**src/rtl/rv32i_instr_encoder.sv**
```systemverilog
// rv32i_instr_encoder: encodes abstract RV32I operation requests and writes them sequentially into imem
module rv32i_instr_encoder #(
  parameter int ADDR_W = 32,
  parameter int DEPTH = 1024,
  parameter int CNT_W = $clog2(DEPTH + 1)
) (
  input  logic              clk,
  input  logic              rst,
  input  logic              start,
  input  logic [ADDR_W-1:0] start_addr,
  input  logic              stop,
  input  logic              req_valid,
  output logic              req_ready,
  input  logic [2:0]        req_kind,
  input  logic [3:0]        req_alu_op,
  input  logic [1:0]        req_width,
  input  logic              req_unsigned,
  input  logic [2:0]        req_cond,
  input  logic [4:0]        req_rd,
  input  logic [4:0]        req_rs1,
  input  logic [4:0]        req_rs2,
  input  logic [31:0]       req_imm,
  output logic              wr_en,
  output logic [ADDR_W-1:0] wr_addr,
  output logic [31:0]       wr_data,
  output logic              busy,
  output logic              full,
  output logic              err,
  output logic [CNT_W-1:0]  word_count
);
  typedef enum logic [1:0] {IDLE, RUN, DONE, FULL} state_t;
  state_t state_q, state_d;
  logic              wr_en_q, err_q;
  logic [ADDR_W-1:0] wr_addr_q, nxt_q;
  logic [31:0]       wr_data_q, enc;
  logic [CNT_W-1:0]  cnt_q;
  logic [2:0]        f3;
  logic              legal, accept, alt, is_shift, imm12_ok, imm13_ok, imm21_ok, sh_ok;
  assign accept   = req_valid && req_ready;
  assign alt      = req_alu_op == 4'd1 || req_alu_op == 4'd7;
  assign is_shift = req_alu_op inside {4'd5, 4'd6, 4'd7};
  assign imm12_ok = &req_imm[31:11] || ~|req_imm[31:11];
  assign imm13_ok = &req_imm[31:12] || ~|req_imm[31:12];
  assign imm21_ok = &req_imm[31:20] || ~|req_imm[31:20];
  assign sh_ok    = ~|req_imm[31:5];
  assign wr_en      = wr_en_q;
  assign wr_addr    = wr_addr_q;
  assign wr_data    = wr_data_q;
  assign err        = err_q;
  assign word_count = cnt_q;
  // alu_op to funct3 (ADD,SUB,AND,OR,XOR,SLL,SRL,SRA,SLT,SLTU)
  always_comb begin
    case (req_alu_op)
      4'd2:       f3 = 3'b111;
      4'd3:       f3 = 3'b110;
      4'd4:       f3 = 3'b100;
      4'd5:       f3 = 3'b001;
      4'd6, 4'd7: f3 = 3'b101;
      4'd8:       f3 = 3'b010;
      4'd9:       f3 = 3'b011;
      default:    f3 = 3'b000;
    endcase
  end
  // instruction word assembly and legality check for the current request
  always_comb begin
    legal = 1'b0;
    enc   = '0;
    case (req_kind)
      3'd0: begin
        legal = req_alu_op < 4'd10;
        enc   = {1'b0, alt, 5'b0, req_rs2, req_rs1, f3, req_rd, 7'b0110011};
      end
      3'd1: begin
        legal = req_alu_op < 4'd10 && req_alu_op != 4'd1 && (is_shift ? sh_ok : imm12_ok);
        enc   = {is_shift ? {1'b0, alt, 5'b0, req_imm[4:0]} : req_imm[11:0], req_rs1, f3, req_rd, 7'b0010011};
      end
      3'd2: begin
        legal = req_width != 2'b11 && !(req_width == 2'b10 && req_unsigned) && imm12_ok;
        enc   = {req_imm[11:0], req_rs1, req_unsigned, req_width, req_rd, 7'b0000011};
      end
      3'd3: begin
        legal = req_width != 2'b11 && !req_unsigned && imm12_ok;
        enc   = {req_imm[11:5], req_rs2, req_rs1, 1'b0, req_width, req_imm[4:0], 7'b0100011};
      end
      3'd4: begin
        legal = !req_imm[0] && imm13_ok && req_cond[2:1] != 2'b01;
        enc   = {req_imm[12], req_imm[10:5], req_rs2, req_rs1, req_cond, req_imm[4:1], req_imm[11], 7'b1100011};
      end
      3'd5: begin
        legal = ~|req_imm[11:0];
        enc   = {req_imm[31:12], req_rd, 7'b0110111};
      end
      3'd6: begin
        legal = ~|req_imm[11:0];
        enc   = {req_imm[31:12], req_rd, 7'b0010111};
      end
      default: begin
        legal = !req_imm[0] && imm21_ok;
        enc   = {req_imm[20], req_imm[10:1], req_imm[11], req_imm[19:12], req_rd, 7'b1101111};
      end
    endcase
  end
  // state register
  always_ff @(posedge clk) begin
    if (rst) state_q <= IDLE;
    else state_q <= state_d;
  end
  // next state: start always restarts; the last legal word fills the program
  always_comb begin
    state_d = state_q;
    if (start) state_d = RUN;
    else if (state_q == RUN && stop) state_d = DONE;
    else if (accept && legal && cnt_q == CNT_W'(DEPTH - 1)) state_d = FULL;
  end
  // state-derived outputs; start/stop take priority over a same-cycle request
  always_comb begin
    busy      = state_q == RUN;
    full      = state_q == FULL;
    req_ready = state_q == RUN && !start && !stop;
  end
  // write port, address pointer, word counter and sticky error
  always_ff @(posedge clk) begin
    if (rst) begin
      wr_en_q   <= 1'b0;
      wr_addr_q <= '0;
      wr_data_q <= '0;
      nxt_q     <= '0;
      cnt_q     <= '0;
      err_q     <= 1'b0;
    end else if (start) begin
      wr_en_q <= 1'b0;
      nxt_q   <= start_addr & ~ADDR_W'(3);
      cnt_q   <= '0;
      err_q   <= 1'b0;
    end else begin
      wr_en_q <= accept && legal;
      if (accept && legal) begin
        wr_addr_q <= nxt_q;
        wr_data_q <= enc;
        nxt_q     <= nxt_q + ADDR_W'(4);
        cnt_q     <= cnt_q + CNT_W'(1);
      end
      if (accept && !legal) err_q <= 1'b1;
    end
  end
endmodule

```
**config.mk**
```make
export PLATFORM = asap7
export DESIGN_NAME = rv32i_instr_encoder
export DESIGN_NICKNAME = d
export VERILOG_FILES = /design/src/rtl/rv32i_instr_encoder.sv
export SDC_FILE = /design/constraint.sdc
export NUM_CORES = 1
export LEC_CHECK = 0
export ABC_AREA = 1
export BUFFER_PORTS_ARGS = -buffer_cell BUFx2_ASAP7_75t_R
export CAP_MARGIN = 5
export CORE_ASPECT_RATIO = 1.2
export CORE_MARGIN = 1.2
export CORE_UTILIZATION = 50
export CORNER = BC
export CTS_CLUSTER_SIZE = 30
export DETAILED_ROUTE_END_ITERATION = 16
export PLACE_DENSITY = 0.85
export SLEW_MARGIN = 30
export SYNTH_ARGS = -nofsm -noshare
export SYNTH_HDL_FRONTEND = slang
export SYNTH_SLANG_ARGS = --single-unit
```
**constraint.sdc**
```tcl
# times in ps, capacitances in fF
create_clock -name clk -period 305 [get_ports clk]
set_input_delay 0 -clock clk [delete_from_list [all_inputs] [get_ports clk]]
set_output_delay 0 -clock clk [all_outputs]
set_load 0.5 [all_outputs]
```
==> flow_summary.yaml, run 1 <==
run_status:
  status: "finished clean"
die:
  die_h_um: 18.1
  core_area_um2: 200
  io-pin-count: 177
  start_util: 0.514
  die_w_um: 15.5
  num_rows: 57
  dieArea_um2: 281
pwr:
  seqPwrFrac: 0.457
  switching_share: 0.291
  p_int_uw: 841
  clockPowerShare: 0.314
  p_switching_uw: 346
  p_leak_nw: 79.9
  peakVddDrop_uv: 4440
  power_density_mw_per_mm2: 8770
  power_frac_comb: 0.229
logic_synthesis:
  postSynth.asyncResetShare: 0
  yosys-top-cells-count: "INVx1, NOR2x1, DFFHQNx1"
  synth.distinct_cells: 34
  synth-seq-cells: 106
  synth_ff_type: "DFFHQNx1"
  syn_inst: 860
  yosys.area.top_type: "DFFHQNx1"
  yosys_warnings: 1
  synth_most_common_cell: "INVx1"
  netlist.area_leader.share: 0.300
  postSynthAreaPerCell_um2: 0.120
  synth_area_um2: 103
  yosys-top-cells-area: "DFFHQNx1, NOR2x1, AOI211x1"
  ys_seq_area_frac: 0.300
route:
  drtIter0Drc: 160
  wl_um: 2540
  vias: 8695
  dr.pass1.iters: 4
  wl_per_cell_um: 1.87
  drc_errors: 0
  viasPerCell: 6.41
  final_antenna_net_count: 0
worst_setup_path:
  critPathKind: "reg2reg"
  regToRegSetupSlack_ps: 36
  r2r_start: "nxt_q[2]"
  end_kind: "flip-flop"
  timing.rr.end: "nxt_q[20]"
  worstSetupStartpointType: "flip-flop"
  rr_worst_depth: 12
  cp-endpoint: "nxt_q[20]"
  startpoint: "nxt_q[2]"
  crit_fanout: 5
  required_ps: 349
  crit_arrival_ps: 313
placement:
  dp_cells: 1118
  gp_congestion: 0.543
  dpl.hpwl_um: 1700
  port_buffers: 172
timing:
  worstMarginPinSlew_ps: 100
  finalSetupViolCount: 0
  final.setup.tns_ps: 0
  fin_crit_ps: 269
  finalClockSkew_ps: 4.45
  hold_viol_final: 0
  rsz0062_at_grt: "false"
  slew_violations: 0
  fin_crit_sh: 0.881
  relSlewSlack: 0.687
  hold_ws_ps: 3.09
  fmax_mhz: 3720
finish:
  area_delta_synth_final_pct: 31.5
  post_route_cells_drive_above_1_share: 0.427
  fillers: 871
  stdcell_count: 1357
  antenna_cells: 0
  final_nets: 1335
clocking:
  cts.clk_slew.worst_paths_ps: 24
  htreeDepth: 3
  cts_tree: "built"
  cts_buffers: 9
  postCtsSetupRepairBufs: 0
  cts.path.max_buffers: 2
  cts_resized: 0
  worstSkewPairLatency_ps: 52
  cts_root_buf: "BUFx4"
  cts.sinks: 106
grt:
  grt_util_all_layers: 0.110
  grt_pass1_wl_um: 4060
  grt_overflow: 0
  grt_max_degree: 39
  grt_pass1_vias: 8472
job:
  cap_violations: 0
worst_hold_path:
  hold_path_class: "in2reg"
## worst min-delay path by stage
stage	slack, ps	startpoint	cells after the start	to
after global routing	0.9	req_imm[20]	5	wr_data[31]
after global placement	18	start_addr[2]	3	nxt_q[2]
final	3	rst	4	wr_addr[17]
after floorplan	3	start_addr[2]	2	nxt_q[2]
after detailed placement	18	start_addr[2]	3	nxt_q[2]
after CTS	0.3	req_imm[20]	5	wr_data[31]
## sequential cells by signal (all words and copies together) (netlist names)
name / cells
wr_addr: 30
wr_data: 31
err: 1
wr_en: 1
state_q: 2
nxt_q: 30
word_count: 11
## layer usage
metal,wire length (µm),up-vias,global-route usage
M7,0,-,0
M2,849,4514,0.217
M5,82,0,0.0289
M1,-,3490,-
M4,294,96,0.0404
M3,1310,595,0.247
M6,0,0,0
## cells in the final DEF, fill, tap and decap left out, types with 9 or more instances in the layout
| cell | n |
|---|---|
| DFFHQNx1 | 106 |
| XOR2x2 | 28 |
| AND3x1 | 18 |
| OA21x2 | 25 |
| OAI21x1 | 23 |
| AOI211x1 | 55 |
| BUFx4 | 9 |
| NAND3x1 | 11 |
| AOI21x1 | 65 |
| BUFx2 | 395 |
| INVx1 | 145 |
| AND2x2 | 39 |
| BUFx3 | 12 |
| NOR2x1 | 133 |
| NAND2x1 | 100 |
| AO21x1 | 25 |
## power groups by stage
stage	clock, mW	sequential (mW)	combinational (mW)
2_1_floorplan	0	0.562	0.152
3_3_place_gp	0	0.563	0.202
3_5_place_dp	0	0.563	0.203
4_1_cts	0.375	0.542	0.267
5_1_grt	0.389	0.543	0.283
6_report	0.373	0.542	0.272
## stage by stage
stage                     cell area [µm²]  total power, mW  worst slack [ps]  utilization
after floorplan                       103            0.714              50.6            -
after global placement                117            0.765              42.5        0.582
after detailed placement              117            0.766              36.3        0.582
after CTS                             135             1.18              37.1        0.676
after global routing                  135             1.21              24.7        0.676
final                                 135             1.19              36.3        0.676
## area by class of cell
cell class,instances,area (µm²),area share
multi-input cells,562,61.7,0.455
flip-flops and latches,106,30.9,0.228
repair buffers,409,30.2,0.223
inverters,148,6.53,0.0482
well taps,114,3.32,0.0245
clock buffers,12,1.87,0.0138
clock inverters,4,0.846,0.00624
tie cells,2,0.0875,0.000646
## worst max-delay path: stages, from the launching register on
cell and delay (ps):
DFFHQNx1 54, NOR2x1 24, NAND2x2 21, NOR2x2 16, NAND3x1 21, BUFx3 21
NOR2x1 15, NAND2x1 12, XOR2x2 24, AO21x1 15, NAND2x1 8, AOI21x1 10
BUFx2 15
## cell families after synthesis
family | after synthesis | synth area share
AO/OA/AOI/OAI | 213 | 0.267
other | 1 | 0.000425
flip-flops | 106 | 0.300
AND/OR/NAND/NOR | 319 | 0.284
buffers and inverters | 191 | 0.101
XOR/XNOR | 30 | 0.0469
## timing repair
| item | in CTS | in global routing |
|---|---|---|
| hold buffers | 223 | 0 |
| endpoints found under the setup margin | 0 | 0 |
| endpoints found under the hold margin | 77 | 0 |
Power figures use the tool's default switching activity.
==> run 2: changes to the inputs <==
CORE_UTILIZATION = 55   (was 50)
PLACE_DENSITY = 0.91   (was 0.85)
==> flow_summary.yaml, run 2 (synthesized netlist as in run 1, its figures left out) <==
timing:
  slew_violations: 0
  rsz0062_at_grt: "false"
  final.setup.tns_ps: 0
  fmax_mhz: 3580
  worstMarginPinSlew_ps: 106
  hold_viol_final: 0
  fin_crit_ps: 279
  relSlewSlack: 0.667
  finalClockSkew_ps: 3.84
  fin_crit_sh: 0.916
  setup_ws_ps: 25.6
  finalSetupViolCount: 0
clocking:
  cts.clk_slew.worst_paths_ps: 23
  worstSkewPairLatency_ps: 51
  postCtsSetupRepairBufs: 0
  cts.path.max_buffers: 2
  cts.sinks: 106
  cts_buffers: 9
  htreeDepth: 3
  cts_tree: "built"
  cts_root_buf: "BUFx4"
  cts_resized: 0
  cts_hold_buf: 209
pwr:
  peakVddDrop_uv: 2880
  p_leak_nw: 78.7
  total_power_mw: 1.13
  power_density_mw_per_mm2: 8480
worst_hold_path:
  min_from: "start_addr[21]"
  hold_depth: 6
  min_to: "nxt_q[21]"
  hold_path_class: "in2reg"
route:
  vias: 8656
  viasPerCell: 6.48
  dr.pass1.iters: 4
  top_layer: "M5"
  drc_errors: 0
  wl_m3_um: 1360
  final_antenna_net_count: 0
  m2Wirelength_um: 822
  drtIter0Drc: 155
  wl_m4_um: 285
  wl_per_cell_um: 1.92
  wl_um: 2560
die:
  num_rows: 54
  io-pin-count: 177
  die_h_um: 17.4
  core_area_um2: 181
  die_w_um: 14.9
  dieArea_um2: 259
  start_util: 0.569
finish:
  final_cell_mix: "BUFx2, INVx1, NOR2x1"
  largest_reg_flops: 31
  post_route_cells_drive_above_1_share: 0.420
  stdcell_count: 1336
  final_common_cell: "BUFx2"
  final_core_util: 0.739
  multi_input_area_um2: 61.7
  final-seq-area_um2: 30.9
  antenna_cells: 0
  fillers: 764
  final_nets: 1320
  area_delta_synth_final_pct: 29.9
run_status:
  status: "finished clean"
grt:
  grt_pass1_wl_um: 4110
  grt_overflow: 0
  grt_pass1_vias: 8458
  grt_max_degree: 49
  grt_util_all_layers: 0.120
placement:
  dpl.hpwl_um: 1700
  dp_cells: 1110
  port_buffers: 172
  gp_congestion: 0.577
  place_ws_ps: 32.9
worst_setup_path:
  cpPeakStageDelay_ps: 54
  rr_worst_depth: 10
  required_ps: 343
  worstSetupStartpointType: "flip-flop"
  startpoint: "nxt_q[2]"
  regToRegSetupSlack_ps: 26
  r2r_start: "nxt_q[2]"
  crit_buf_inv: 0
  timing.rr.end: "nxt_q[30]"
  end_kind: "flip-flop"
  crit_arrival_ps: 317
  cp_cell_sequence: "NOR2x1 -> NAND2x2 -> NOR2x2 -> NAND3x1 -> NOR3x1 -> NAND2x1 -> XOR2x2 -> OAI21x1 -> NAND2x1 -> AOI21x1"
  critPathKind: "reg2reg"
  crit_top_cell: "NAND2x1"
  cp_top_family: "simple AND/OR/NAND/NOR gates"
  critical_path_cell_count: 10
  crit_fanout: 6
  cp_slowest_cell: "DFFHQNx1"
job:
  cap_violations: 0
==> run 2: worst max-delay path by stage <==
| stage | slack, ps | end |
|---|---|---|
| after floorplan | 51 | nxt_q[28] |
| after global routing | 16 | nxt_q[28] |
| after detailed placement | 33 | nxt_q[30] |
| after CTS | 29 | nxt_q[28] |
| final | 26 | nxt_q[30] |
| after global placement | 35 | nxt_q[30] |
==> run 2: per-layer routing <==
layer / track usage / vias to the layer above
M1: - / 3461
M2: 0.231 / 4542
M3: 0.275 / 560
M4: 0.0409 / 93
M5: 0.0331 / 0
M6: 0 / 0
M7: 0 / -
==> run 2: final cells by class <==
| cell class | instances | area share |
|---|---|---|
| repair buffers | 394 | 0.217 |
| clock buffers | 11 | 0.0104 |
| tie cells | 2 | 0.000654 |
| well taps | 108 | 0.0235 |
| clock inverters | 5 | 0.00687 |
| flip-flops and latches | 106 | 0.231 |
| inverters | 148 | 0.0488 |
| multi-input cells | 562 | 0.461 |
==> run 2: tightest hold or removal path: stages <==
cell,delay [ps]
BUFx2,10
BUFx2,12
AND2x2,13
AO21x1,13
NAND2x1,9
AOI21x1,7
==> run 2: stage by stage <==
step,hold slack [ps],area [µm²]
final,1.90,134
after detailed placement,18.5,116
after floorplan,3.17,103
after global routing,0.0543,134
after CTS,0.120,134
after global placement,17.9,116
==> run 2: power breakdown <==
group | total [mW] | leakage [nW] | switching, mW | internal (mW)
combinational | 0.269 | 59.7 | 0.138 | 0.131
sequential | 0.542 | 17.4 | 0.00903 | 0.533
clock | 0.323 | 1.54 | 0.194 | 0.129
